`src/rtl/data_pack.sv`:
```
// data_pack: MSB-first gearbox packer, IN_WIDTH-bit symbols into OUT_WIDTH-bit words.
// A flush drains the accumulator as a zero-padded final word tagged with last_out.
module data_pack #(
  parameter int IN_WIDTH  = 7,
  parameter int OUT_WIDTH = 32
) (
  input  logic                           clk,
  input  logic                           rst,
  input  logic                           valid_in,
  output logic                           ready_in,
  input  logic [IN_WIDTH-1:0]            data_in,
  input  logic                           flush_in,
  output logic                           valid_out,
  input  logic                           ready_out,
  output logic [OUT_WIDTH-1:0]           data_out,
  output logic [$clog2(OUT_WIDTH+1)-1:0] bits_out,
  output logic                           last_out,
  output logic                           busy
);

  localparam int A  = OUT_WIDTH + IN_WIDTH - 1;
  localparam int FW = $clog2(A + 1);
  localparam int BW = $clog2(OUT_WIDTH + 1);
  localparam logic [FW-1:0] OW_F = FW'(OUT_WIDTH);
  localparam logic [FW-1:0] IW_F = FW'(IN_WIDTH);

  typedef enum logic {RUN, FLUSH} state_e;

  state_e               state_q, state_d;
  logic [A-1:0]         acc_q, acc_d;
  logic [FW-1:0]        fill_q, fill_d;
  logic [OUT_WIDTH-1:0] data_q, data_d;
  logic [BW-1:0]        bits_q, bits_d;
  logic                 last_q, last_d;
  logic                 valid_q, valid_d;

  logic         slot_free;
  logic         accept;
  logic         extract;
  logic         partial;
  logic [A-1:0] sym_ext;

  assign slot_free = !valid_q || ready_out;
  assign ready_in  = !rst && (state_q == RUN) && (fill_q < OW_F);
  assign accept    = valid_in && ready_in;
  assign extract   = (fill_q >= OW_F) && slot_free;
  assign partial   = (state_q == FLUSH) && (fill_q != '0)
                     && (fill_q < OW_F) && slot_free;
  assign sym_ext   = A'(data_in) << (A - IN_WIDTH);

  always_comb begin
    state_d = state_q;
    acc_d   = acc_q;
    fill_d  = fill_q;
    data_d  = data_q;
    bits_d  = bits_q;
    last_d  = last_q;
    valid_d = valid_q;
    if (slot_free) valid_d = 1'b0;
    unique case (1'b1)
      extract: begin
        data_d  = acc_q[A-1 -: OUT_WIDTH];
        bits_d  = BW'(OUT_WIDTH);
        last_d  = (state_q == FLUSH) && (fill_q == OW_F);
        valid_d = 1'b1;
        acc_d   = acc_q << OUT_WIDTH;
        fill_d  = fill_q - OW_F;
      end
      partial: begin
        data_d  = acc_q[A-1 -: OUT_WIDTH];
        bits_d  = BW'(fill_q);
        last_d  = 1'b1;
        valid_d = 1'b1;
        acc_d   = '0;
        fill_d  = '0;
      end
      default: ;
    endcase
    // Append below whatever survives the extract.
    if (accept) begin
      acc_d  = acc_d | (sym_ext >> fill_d);
      fill_d = fill_d + IW_F;
    end
    if (state_q == RUN) begin
      if (flush_in) state_d = FLUSH;
    end else begin
      if (partial || (fill_q == '0) || (extract && (fill_q == OW_F)))
        state_d = RUN;
    end
  end

  always_ff @(posedge clk) begin
    if (rst) begin
      state_q <= RUN;
      acc_q   <= '0;
      fill_q  <= '0;
      data_q  <= '0;
      bits_q  <= '0;
      last_q  <= 1'b0;
      valid_q <= 1'b0;
    end else begin
      state_q <= state_d;
      acc_q   <= acc_d;
      fill_q  <= fill_d;
      data_q  <= data_d;
      bits_q  <= bits_d;
      last_q  <= last_d;
      valid_q <= valid_d;
    end
  end

  assign valid_out = valid_q;
  assign data_out  = data_q;
  assign bits_out  = bits_q;
  assign last_out  = last_q;
  assign busy      = (state_q == FLUSH);

endmodule

```
`config.mk`:
```
export PLATFORM = ihp-sg13g2
export DESIGN_NAME = data_pack
export DESIGN_NICKNAME = d
export VERILOG_FILES = /design/src/rtl/data_pack.sv
export SDC_FILE = /design/constraint.sdc
export NUM_CORES = 1
export LEC_CHECK = 0
export BUFFER_PORTS_ARGS = -buffer_cell sg13g2_buf_2
export CAP_MARGIN = 20
export CORE_MARGIN = 30
export CORE_UTILIZATION = 40
export DETAILED_ROUTE_END_ITERATION = 8
export GPL_TIMING_DRIVEN = 0
export PLACE_DENSITY = 0.58
export REMOVE_ABC_BUFFERS = 1
export SLEW_MARGIN = 25
export SYNTH_ARGS = -nofsm -noshare
export SYNTH_HDL_FRONTEND = slang
export SYNTH_SLANG_ARGS = --single-unit
export TNS_END_PERCENT = 100
```
`constraint.sdc`:
```
create_clock -name clk -period 1.4 [get_ports clk]
set_clock_uncertainty 0.15 [all_clocks]
set_input_delay 0.07 -clock clk [delete_from_list [all_inputs] [get_ports clk]]
set_output_delay 0.07 -clock clk [all_outputs]
set_load 0.02 [all_outputs]
```
`ihp-sg13g2_excerpts/config.mk`:
```
# From ihp-sg13g2/config.mk (excerpt)
# The design's config.mk overrides what is set with ?=.
export DONT_USE_CELLS += \
sg13g2_lgcp_1 \
sg13g2_sighold \
sg13g2_slgcp_1 \
sg13g2_dfrbp_2
export MIN_ROUTING_LAYER    ?= Metal2
export MAX_ROUTING_LAYER    ?= Metal5
```
`ihp-sg13g2_excerpts/tech.lef`:
```
# From ihp-sg13g2/lef/sg13g2_tech.lef (excerpt)
LAYER Metal2
  TYPE ROUTING ;
  DIRECTION VERTICAL ;
  PITCH 0.48 ;
  WIDTH 0.20 ;
END Metal2
LAYER Metal3
  TYPE ROUTING ;
  DIRECTION HORIZONTAL ;
  PITCH 0.42 ;
  WIDTH 0.20 ;
END Metal3
LAYER Metal4
  TYPE ROUTING ;
  DIRECTION VERTICAL ;
  PITCH 0.48 ;
  WIDTH 0.20 ;
END Metal4
LAYER Metal5
  TYPE ROUTING ;
  DIRECTION HORIZONTAL ;
  PITCH 0.42 ;
  WIDTH 0.20 ;
END Metal5
# From ihp-sg13g2/lef/sg13g2_stdcell.lef (excerpt)
SITE CoreSite
  CLASS CORE ;
  SIZE 0.48 BY 3.78 ;
END CoreSite
```
`ihp-sg13g2_excerpts/setRC.tcl`:
```
# From ihp-sg13g2/setRC.tcl (excerpt)
# Resistance in kohm and capacitance in pF, per um of wire. Final timing uses extracted values instead.
set_layer_rc -layer Metal2 -resistance 2.53519E-03 -capacitance 1.69121E-04
set_layer_rc -layer Metal3 -resistance 1.54329E-03 -capacitance 1.82832E-04
set_layer_rc -layer Metal4 -resistance 6.31424E-04 -capacitance 1.66454E-04
set_layer_rc -layer Metal5 -resistance 6.84051E-04 -capacitance 8.57431E-05
set_wire_rc -signal -resistance 2.07259E-03 -capacitance 1.73072E-04
set_wire_rc -clock -resistance 2.48603E-03 -capacitance 1.44812E-04
```
`ihp-sg13g2_excerpts/cells.lib`:
```
/* Excerpt of the cell library that the flow read, with its values unchanged. Cells: for some kinds
   of gate, the type with the most instances after synthesis of the first run. Some cells of the
   worst setup path after layout of the first run are included. Some of that path's arcs have their
   delay table, with only the index points near the path's slews and loads. Of an arc's conditions,
   only those that set its delay on the path are kept. Everything else is left out. */
/* ihp-sg13g2/lib/sg13g2_stdcell_typ_1p20V_25C.lib */
library (sg13g2_stdcell_typ_1p20V_25C) {
  delay_model : table_lookup;
  capacitive_load_unit (1,pf);
  leakage_power_unit : "1pW";
  time_unit : "1ns";
  voltage_unit : "1V";
  nom_temperature : 25;
  nom_voltage : 1.2;
  operating_conditions (sg13g2_stdcell_typ_1p20V_25C) {
    process : 1;
    temperature : 25;
    voltage : 1.2;
  }
  lu_table_template (TIMING_DELAY_7x7ds1) {
    variable_1 : input_net_transition;
    variable_2 : total_output_net_capacitance;
  }
  cell (sg13g2_a21oi_1) {
    area : 9.072;
    cell_leakage_power : 114.477;
    pin (Y) {
      direction : "output";
      function : "!((A1*A2)+B1)";
    }
    pin (A1) {
      direction : "input";
      capacitance : 0.00301392;
    }
    pin (A2) {
      direction : "input";
      capacitance : 0.00304949;
    }
    pin (B1) {
      direction : "input";
      capacitance : 0.00287829;
    }
  }
  cell (sg13g2_a221oi_1) {
    area : 14.5152;
    pin (Y) {
      direction : "output";
      function : "!((A1*A2)+(B1*B2)+C1)";
      timing () {
        related_pin : "A1";
        timing_sense : negative_unate;
        timing_type : combinational;
        when : "(A2 * B1 * !B2 * !C1)";
        cell_rise (TIMING_DELAY_7x7ds1) {
          index_1 ("0.0186, 0.0966");
          index_2 ("0.001, 0.0234");
          values ( \
            "0.10679, 0.30735", \
            "0.135137, 0.3378" \
          );
        }
      }
    }
    pin (A1) {
      direction : "input";
      capacitance : 0.00296655;
    }
    pin (A2) {
      direction : "input";
      capacitance : 0.00300247;
    }
    pin (B1) {
      direction : "input";
      capacitance : 0.00292453;
    }
    pin (B2) {
      direction : "input";
      capacitance : 0.00302059;
    }
    pin (C1) {
      direction : "input";
      capacitance : 0.0028559;
    }
  }
  cell (sg13g2_buf_1) {
    area : 7.2576;
    pin (X) {
      direction : "output";
      function : "A";
      timing () {
        related_pin : "A";
        timing_sense : positive_unate;
        timing_type : combinational;
        cell_fall (TIMING_DELAY_7x7ds1) {
          index_1 ("0.0966, 0.174, 0.3294");
          index_2 ("0.001, 0.0234, 0.039");
          values ( \
            "0.0854813, 0.142136, 0.177085", \
            "0.105421, 0.163464, 0.198522", \
            "0.132725, 0.194589, 0.229552" \
          );
        }
      }
    }
    pin (A) {
      direction : "input";
      capacitance : 0.00226339;
    }
  }
  cell (sg13g2_dfrbpq_1) {
    area : 48.9888;
    cell_leakage_power : 510.516;
    pin (Q) {
      direction : "output";
      function : "IQ";
    }
    pin (CLK) {
      direction : "input";
      capacitance : 0.00276968;
    }
    pin (D) {
      direction : "input";
      capacitance : 0.00141962;
    }
    pin (RESET_B) {
      direction : "input";
      capacitance : 0.00508666;
    }
    ff (IQ,IQN) {
      clear : "RESET_B'";
      clocked_on : "CLK";
      next_state : "D";
    }
  }
  cell (sg13g2_dfrbpq_2) {
    area : 50.8032;
    pin (Q) {
      direction : "output";
      function : "IQ";
      timing () {
        related_pin : "CLK";
        timing_sense : non_unate;
        timing_type : rising_edge;
        cell_rise (TIMING_DELAY_7x7ds1) {
          index_1 ("0.0186, 0.0966");
          index_2 ("0.001, 0.0468");
          values ( \
            "0.167479, 0.239245", \
            "0.205028, 0.276785" \
          );
        }
      }
    }
    pin (CLK) {
      direction : "input";
      capacitance : 0.00277906;
    }
    pin (D) {
      direction : "input";
      capacitance : 0.00142328;
    }
    pin (RESET_B) {
      direction : "input";
      capacitance : 0.00513072;
    }
    ff (IQ,IQN) {
      clear : "RESET_B'";
      clocked_on : "CLK";
      next_state : "D";
    }
  }
  cell (sg13g2_nand2_1) {
    area : 7.2576;
    cell_leakage_power : 81.2456;
    pin (Y) {
      direction : "output";
      function : "!(A*B)";
    }
    pin (A) {
      direction : "input";
      capacitance : 0.00288593;
    }
    pin (B) {
      direction : "input";
      capacitance : 0.00297812;
    }
  }
  cell (sg13g2_nand3b_1) {
    area : 12.7008;
    pin (Y) {
      direction : "output";
      function : "!(!A_N*B*C)";
      timing () {
        related_pin : "C";
        timing_sense : negative_unate;
        timing_type : combinational;
        cell_fall (TIMING_DELAY_7x7ds1) {
          index_1 ("0.0186, 0.0966");
          index_2 ("0.001, 0.0234, 0.039");
          values ( \
            "0.0602347, 0.196311, 0.289526", \
            "0.0852217, 0.226951, 0.320666" \
          );
        }
      }
    }
    pin (A_N) {
      direction : "input";
      capacitance : 0.00222256;
    }
    pin (B) {
      direction : "input";
      capacitance : 0.00297309;
    }
    pin (C) {
      direction : "input";
      capacitance : 0.00298984;
    }
  }
  cell (sg13g2_o21ai_1) {
    area : 9.072;
    cell_leakage_power : 126.64;
    pin (Y) {
      direction : "output";
      function : "!((A1+A2)*B1)";
      timing () {
        related_pin : "A1";
        timing_sense : negative_unate;
        timing_type : combinational;
        cell_fall (TIMING_DELAY_7x7ds1) {
          index_1 ("0.174, 0.3294, 0.6408");
          index_2 ("0.001, 0.0234");
          values ( \
            "0.089886, 0.206298", \
            "0.11147, 0.254549", \
            "0.137592, 0.328458" \
          );
        }
      }
    }
    pin (A1) {
      direction : "input";
      capacitance : 0.00337155;
    }
    pin (A2) {
      direction : "input";
      capacitance : 0.0033406;
    }
    pin (B1) {
      direction : "input";
      capacitance : 0.00320963;
    }
  }
}
```
# Cells and area after synthesis of the first run, for the excerpt's cell types
# cell_type count area_um2
set synth_cells_by_type {}
lappend synth_cells_by_type {nand2_1 98 711.2}
lappend synth_cells_by_type {dfrbpq_1 85 4164.0}
lappend synth_cells_by_type {a21oi_1 59 535.2}
lappend synth_cells_by_type {o21ai_1 37 335.7}
lappend synth_cells_by_type {buf_1 12 87.1}
lappend synth_cells_by_type {a221oi_1 6 87.1}
lappend synth_cells_by_type {nand3b_1 4 50.8}
lappend synth_cells_by_type {{types not in the excerpt (28)} 171 1785.9}
lappend synth_cells_by_type {{all cells} 472 7757.1}

# Worst setup path after layout of the first run, arc by arc
# With extracted wires. A load is pins plus wire; the timer also models wire resistance, so a delay can differ from the table's value at that load.
dict set report layout_launch {
  kind {register -> register}
  launch_clk_at_ns 0.2912
}
# cell_type pins edge_in_out wire_delay_in_ns input_transition_ns fanout output_load_pF arc_delay_ns t_out_ns
set layout_arcs {}
lappend layout_arcs {dfrbpq_2 CLK->Q rise->rise 0.0000 0.0282 3 0.0178 0.1983 0.4895}
lappend layout_arcs {buf_8 A->X rise->rise 0.0002 0.0488 4 0.0285 0.0812 0.5709}
lappend layout_arcs {buf_8 A->X rise->rise 0.0004 0.0282 2 0.0158 0.0663 0.6377}
lappend layout_arcs {buf_8 A->X rise->rise 0.0002 0.0217 8 0.0320 0.0694 0.7073}
lappend layout_arcs {nand3b_1 C->Y rise->fall 0.0003 0.0286 1 0.0043 0.0837 0.7914}
lappend layout_arcs {a21oi_1 B1->Y fall->rise 0.0000 0.0644 1 0.0053 0.0867 0.8781}
lappend layout_arcs {a221oi_1 C1->Y rise->fall 0.0000 0.0751 2 0.0103 0.0710 0.9492}
lappend layout_arcs {buf_1 A->X fall->fall 0.0002 0.1035 2 0.0083 0.1057 1.0550}
lappend layout_arcs {a221oi_1 A1->Y fall->rise 0.0001 0.0367 2 0.0104 0.1978 1.2529}
lappend layout_arcs {o21ai_1 A1->Y rise->fall 0.0001 0.1912 1 0.0051 0.1141 1.3672}
lappend layout_arcs {a21oi_1 A2->Y fall->rise 0.0000 0.0673 1 0.0057 0.1007 1.4679}
dict set report layout_capture {
  arrival_time_ns 1.4679
  required_ns 1.4061
  path_slack_ns -0.0618
}

==> run metrics, run 1 <==
path type of the worst setup path=reg -> reg; Post-route DRC=0; share of cells above drive strength 1=0.252; final hold violation count=0; die height=199 microns; dpl cell area=0.00879 sq mm; synth top area cells=dfrbpq_1 54%, nand2_1 9.2%, a21oi_1 6.9%, a22oi_1 4.6%, o21ai_1 4.3%; # clock sinks=85; Synth-to-Final Area Change=42.2%; Max Fclk=0.684 GHz; hold slack final=0.0439 ns; design area=0.0110 sq mm; Worst EP arrival=1.47 ns; Sw Share=0.175; number of core rows=36; largest area contributor in the netlist=dfrbpq_1; final worst-path setup slack=-0.0618 ns; initial antenna violation count=0; GP Congestion=0.494; vias after detailed routing=4044; CTS Buf Count=17; hold depth=4; Syn. warnings=1; CTS max path bufs=2; R2R depth=10; CTS tree=done; PD cells=590 mW/mm^2; CP endpoint kind=flop; largest net degree at the start of global routing=17; Seq pwr share=0.517; Finished Layout Cells=722; io pins=54; starting density of the core=0.411; initial drt markers=207; core box area=0.0189 sq mm; Tapcells=0; Gate power share=0.097; sequential fraction of the synthesis area=0.537; global route overflow=0; HPWL Detailed=13000 microns; max-fanout violation count=1; RSZ-0062 raised after global routing=yes; Die ar.=0.0397 sq mm; Peak VDD IR=47.2 mV; Power Internal=5.37 mW; port buffer count=53; wirelength, routed=18000 microns; number of inserted diodes=0; Worst-Margin Slew=0.405 ns; Final ANT Viol Nets=0; failing checks=fanout limit, setup timing; WP data required=1.41 ns; Startpoint Class=flop; vias in the first global route=4104; H-tree Lvls=4; Pleak=561 nW; Clock Pin Slew Worst Setup and Hold Paths=0.03 ns; Max-Cap Viols=0; dpl cells=621; synthesized instance count=472; Final min period=1.46 ns; GRT Total Usage=0.0607; first-pass GRT wire length=27300 microns; Vias per Instance=5.60; distinct cell type count after synthesis=35; Clock Power Share=0.386; worst skew pair latency=0.29 ns; mapped cell area=0.00776 sq mm; Hold Crit Class=in -> reg; max-slew violations=0; status=finished, violations left; Slew HR=0.839; top cell type's share of synthesized area=0.537; Routed WL per cell=24.9 microns; period utilization=1.04; root buf cell=buf_8; syn avg cell area=16.4 sq um; worst-path fanout max=8; Nets=725; Synth Register Bits=85; drt first pass iters=4; Psw=1.14 mW; Setup-failing EPs final=10; DIE WIDTH=199 microns
cell usage in the layout (no fill, tap or decap), types with 6 or more instances in the layout:
cell           count
nor2_1            29
nand2_1           79
dlygate4sd3_1      9
buf_8             20
a221oi_1           6
nand3_1           11
buf_16            23
a22oi_1           33
nor2b_1            9
buf_2             69
nand2_2           20
dfrbpq_1          78
nor2_2             9
o21ai_1           37
dfrbpq_2           7
nor3_1             6
inv_1             15
a21oi_1           51
buf_1             60
a21oi_2           12
tiehi             85
nand2b_1           6
timing repair:
item / 4_1_cts / 5_1_grt
pin swaps: 21 / 34
endpoints found under the setup margin: 77 / 67
resized for setup: 84 / 59
hold buffers: 9 / 0
setup buffers: 47 / 24
hold endpoints to repair: 15 / 0
registers in the layout (all words and copies together), names as in the netlist:
name / cells
data_out: 32
acc_q: 38
last_out: 1
bits_out: 6
valid_out: 1
busy: 1
fill_q: 6
final cells by class:
| type | instances | area [sq um] |
|---|---|---|
| Clock inverter | 11 | 59.9 |
| Clock buffer | 17 | 749 |
| Fill cell | 1036 | 7840 |
| Multi-Input combinational cell | 350 | 3360 |
| Tie cell | 85 | 617 |
| Inverter | 6 | 36.3 |
| Sequential cell | 85 | 4180 |
| Timing Repair Buffer | 168 | 2030 |
logic make-up (layout without fill, tap and decap cells):
family | Yosys count | in the layout | share of synthesized area
mux | 5 | 5 | 0.0119
flops | 85 | 85 | 0.537
compound gates | 142 | 142 | 0.182
other cells | 1 | 85 | 0.000936
simple gates | 199 | 199 | 0.210
buf+inv | 36 | 202 | 0.0512
xor+xnor | 4 | 4 | 0.00748
synth_stat cells:
library cell	number
nand2_1	98
dfrbpq_1	85
a21oi_1	59
nor2_1	37
o21ai_1	37
a22oi_1	33
buf_1	12
nand3_1	11
nor2b_1	11
nand2b_1	8
buf_4	7
nor3_1	7
a221oi_1	6
buf_2	6
and2_1	5
buf_8	5
or2_1	5
a21oi_2	4
inv_1	4
mux2_1	4
nand3b_1	4
a21o_1	3
and3_1	2
inv_2	2
nand2b_2	2
nand4_1	2
nor2b_2	2
nor3_2	2
xnor2_1	2
xor2_1	2
mux2_2	1
nand2_2	1
nor2_2	1
or3_1	1
tiehi	1
critical path: stages, from the launching register on:
cell	delay (ns)
dfrbpq_2	0.20
buf_8	0.08
buf_8	0.07
buf_8	0.07
nand3b_1	0.08
a21oi_1	0.09
a221oi_1	0.07
buf_1	0.11
a221oi_1	0.20
o21ai_1	0.11
a21oi_1	0.10
power groups by stage:
stage               logic (mW)  clock network (mW)  registers (mW)
floorplan                0.220                   0            3.40
global placement         0.344                   0            3.40
detailed placement       0.398                   0            3.39
CTS                      0.549                2.56            3.36
global route             0.686                2.66            3.37
finish                   0.634                2.51            3.36
metrics by stage:
stage	utilization	power [mW]	TNS [ns]	worst slack (ns)
finish	0.585	6.51	-0.188	-0.0618
global route	0.585	6.71	-2.34	-0.144
CTS	0.560	6.47	-0.546	-0.0768
detailed placement	0.466	3.79	-43.13	-0.898
global placement	0.450	3.75	-77.18	-1.18
floorplan	-	3.62	-30.80	-0.548
worst paths after layout:
| check | from | end | slack, ns |
|---|---|---|---|
| hold reg to reg | acc_q[6] | acc_q[6] | 0.14 |
| setup / recovery | fill_q[1] | acc_q[25] | -0.06 |
| hold / removal | ready_out | valid_out | 0.04 |
| setup reg to reg | fill_q[1] | acc_q[25] | -0.06 |
routing by layer:
metal   vias to the layer above  global-route usage  wire length (microns)  part of all wire
Metal5                        -                   0                     48            0.0027
Metal4                        5                   0                    748             0.042
Metal3                      116              0.0993                   8010              0.45
Metal1                     2118                   -                      -                 -
Metal2                     1805               0.149                   9170              0.51
No activity file was read; power rests on OpenSTA's default activity.
==> run 2, diff against run 1 <==
--- a/config.mk
+++ b/config.mk
@@ -5,6 +5,7 @@
 export SDC_FILE = /design/constraint.sdc
 export NUM_CORES = 1
 export LEC_CHECK = 0
+export ABC_AREA = 1
 export BUFFER_PORTS_ARGS = -buffer_cell sg13g2_buf_2
 export CAP_MARGIN = 20
 export CORE_MARGIN = 30
==> run 2 against run 1 <==
  * The flow still finishes with violations (fanout limit, setup timing)
  * Count of clock-buffer cells in the layout is the same
  * Combinational power grew 15%
  * Via count shrank 0.25%
  * Hold slack gained 0.011 ns
  * Routed wire length shrank 3.3%
  * First-iteration DRC count shrank 16%
  * Core utilization grew 0.16 points
  * Final cell count grew 3.3%
  * Sequential power grew 2%
  * Global-route usage is essentially flat
  * Flip-flop and latch count is the same
  * Clock power shrank 38%
==> run metrics, run 2 <==
crit path launch=fill_q[4]; Synth Register Bits=85; dpl cells=648; GRT Total Usage=0.0603; Setup-failing EPs final=76; initial antenna violation count=0; share of cells above drive strength 1=0.286; R2R setup slack=-0.31 ns; CTS max path bufs=2; Layout fillers=1018; Final ANT Viol Nets=0; starting density of the core=0.404; path type of the worst setup path=reg -> reg; vias in the first global route=4155; commonest non-fill, non-tap cells in the layout=85 x tiehi, 79 x dfrbpq_1, 65 x buf_2; Metal3 wire len=7810 microns; io pins=54; Routed WL per cell=23.3 microns; worst-path fanout max=5; largest net degree at the start of global routing=17; Pleak=549 nW; root buf cell=buf_4; Startpoint Class=flop; Peak VDD IR=5.77 mV; core box area=0.0186 sq mm; commonest non-fill, non-tap cell in the layout=tiehi; PD cells=526 mW/mm^2; Commonest cells post-synth=85 x dfrbpq_1, 80 x a21oi_1, 77 x nand2_1, 55 x inv_1, 51 x nand3_1; r2r endpoint=acc_q[31]; Power Internal=4.63 mW; Max-Cap Viols=0; CP endpoint=acc_q[31]; Metal2 WL=8730 microns; Post-route DRC=0; GP Congestion=0.515; syn avg cell area=15.3 sq um; top cell type's share of synthesized area=0.556; setup TNS=-13.22 ns; Metal4 usage=0.00239; number of inserted diodes=0; die height=197 microns; CTS Buf Count=17; first-pass GRT wire length=26700 microns; Metal2 Use GR=0.144; vias after detailed routing=4034; final worst-path setup slack=-0.309 ns; Syn. warnings=1; failing checks=fanout limit, setup timing; WP data required=1.46 ns; global route overflow=0; Sw Share=0.192; Final min period=1.71 ns; worst skew pair latency=0.34 ns; crit path cell chain=nor2_2 -> nand3_1 -> nand4_1 -> buf_8 -> nand2_2 -> buf_8 -> buf_2 -> nand2_2 -> nand3_1 -> nor2b_2 -> buf_1 -> nand2_2 -> nand2_2 -> nand3_1 -> a21oi_1; synth top area cells=dfrbpq_1 56%, a21oi_1 9.7%, nand2_1 7.5%, nand3_1 6.2%, o21ai_1 4.4%; register with the most flip-flops=acc_q; status=finished, violations left; Slew HR=0.916; Max Fclk=0.585 GHz; RSZ-0062 raised after global routing=yes; period utilization=1.22; most frequent CP cell=nand2_2; Finished Layout Cells=746; Psw=1.10 mW; Clock Pin Slew Worst Setup and Hold Paths=0.04 ns; Metal4 wire len=811 microns; wirelength, routed=17400 microns; max FFs per register=38; initial drt markers=173; CP endpoint kind=flop; Nets=749; distinct cell type count after synthesis=24; Max stage delay on crit path=0.22 ns; Seq pwr share=0.601; port buffer count=53; final hold violation count=0; most used routing layer=Metal2; count leader, synth=dfrbpq_1; drt first pass iters=4; largest area contributor in the netlist=dfrbpq_1; Synth Flop Type=dfrbpq_1; CTS tree=done; DIE WIDTH=197 microns; Tapcells=0; synthesized instance count=489; Hold Crit Class=in -> reg; max-fanout violation count=1; # clock sinks=85; number of core rows=36; Clock Power Share=0.271; HPWL Detailed=12100 microns; Die ar.=0.0387 sq mm; R2R depth=15; CP max stage cell=dfrbpq_2; sequential fraction of the synthesis area=0.556; grt Metal3 use=0.0994; Vias per Instance=5.41; H-tree Lvls=4; Synth-to-Final Area Change=45.2%; Worst-Margin Slew=0.210 ns; max-slew violations=0; Worst EP arrival=1.77 ns; Gate power share=0.128; Crit Reg-Reg Startpoint=fill_q[4]; mapped cell area=0.00749 sq mm
run 2: layer usage:
layer   share of wire  vias to the layer above
Metal2           0.50                     1793
Metal3           0.45                      107
Metal5         0.0014                        -
Metal1              -                     2130
Metal4          0.047                        4
run 2: area by class of cell:
class	instances	area (sq um)	share of cell area
flip-flops and latches	85	4170	0.384
multi-input cells	316	3020	0.277
repair buffers	175	2220	0.205
tie cells	85	617	0.0567
clock buffers	17	392	0.0360
inverters	57	388	0.0357
clock inverters	11	59.9	0.00551
run 2: power groups by stage:
stage | Clock, mW | Combinational, mW | Sequential [mW]
after global placement | 0 | 0.415 | 3.48
after global routing | 1.68 | 0.796 | 3.45
after detailed placement | 0 | 0.458 | 3.48
final | 1.55 | 0.732 | 3.44
after floorplan | 0 | 0.228 | 3.51
after CTS | 1.59 | 0.681 | 3.44
run 2: worst max-delay path: cells and delay by family (launching register included):
family | cells | cell delay (ns)
and+or+nand+nor | 10 | 0.75
DFF | 1 | 0.22
buffers and inverters | 4 | 0.39
AOI/OAI and AO/OA | 1 | 0.09
run 2: what timing repair did:
action / 4_1_cts / 5_1_grt
resized for setup: 155 / 44
hold buffers: 7 / 0
endpoints found under the hold margin: 20 / 0
setup buffers: 59 / 25
pin swaps: 35 / 35
setup endpoints to repair: 83 / 83
run 2: how the worst min path moves through the flow:
stage	from	endpoint	slack (ns)	depth (start not counted)
after CTS	data_in[1]	acc_q[1]	0.03	7
after floorplan	rst	acc_q[19]	-0.03	1
final	rst	acc_q[37]	0.05	4
after detailed placement	flush_in	busy	0.11	3
after global routing	rst	acc_q[37]	0.04	4
after global placement	flush_in	busy	0.11	3
run 2: per-stage QoR:
step	util	cell area, sq um	worst slack [ns]	total power [mW]	hold WS, ns
CTS	0.571	10600	-0.286	5.71	0.0302
global placement	0.449	8320	-2.54	3.89	0.106
finish	0.586	10900	-0.309	5.72	0.0547
global route	0.586	10900	-0.397	5.92	0.0372
floorplan	-	7840	-1.49	3.74	-0.0301
detailed placement	0.469	8700	-1.18	3.94	0.110
run 2: cell families after synthesis:
family | count (synthesis) | synth area share
and+or+nand+nor | 183 | 0.201
other | 1 | 0.000970
buffers and inverters | 87 | 0.0761
DFF | 85 | 0.556
AOI/OAI and AO/OA | 133 | 0.166
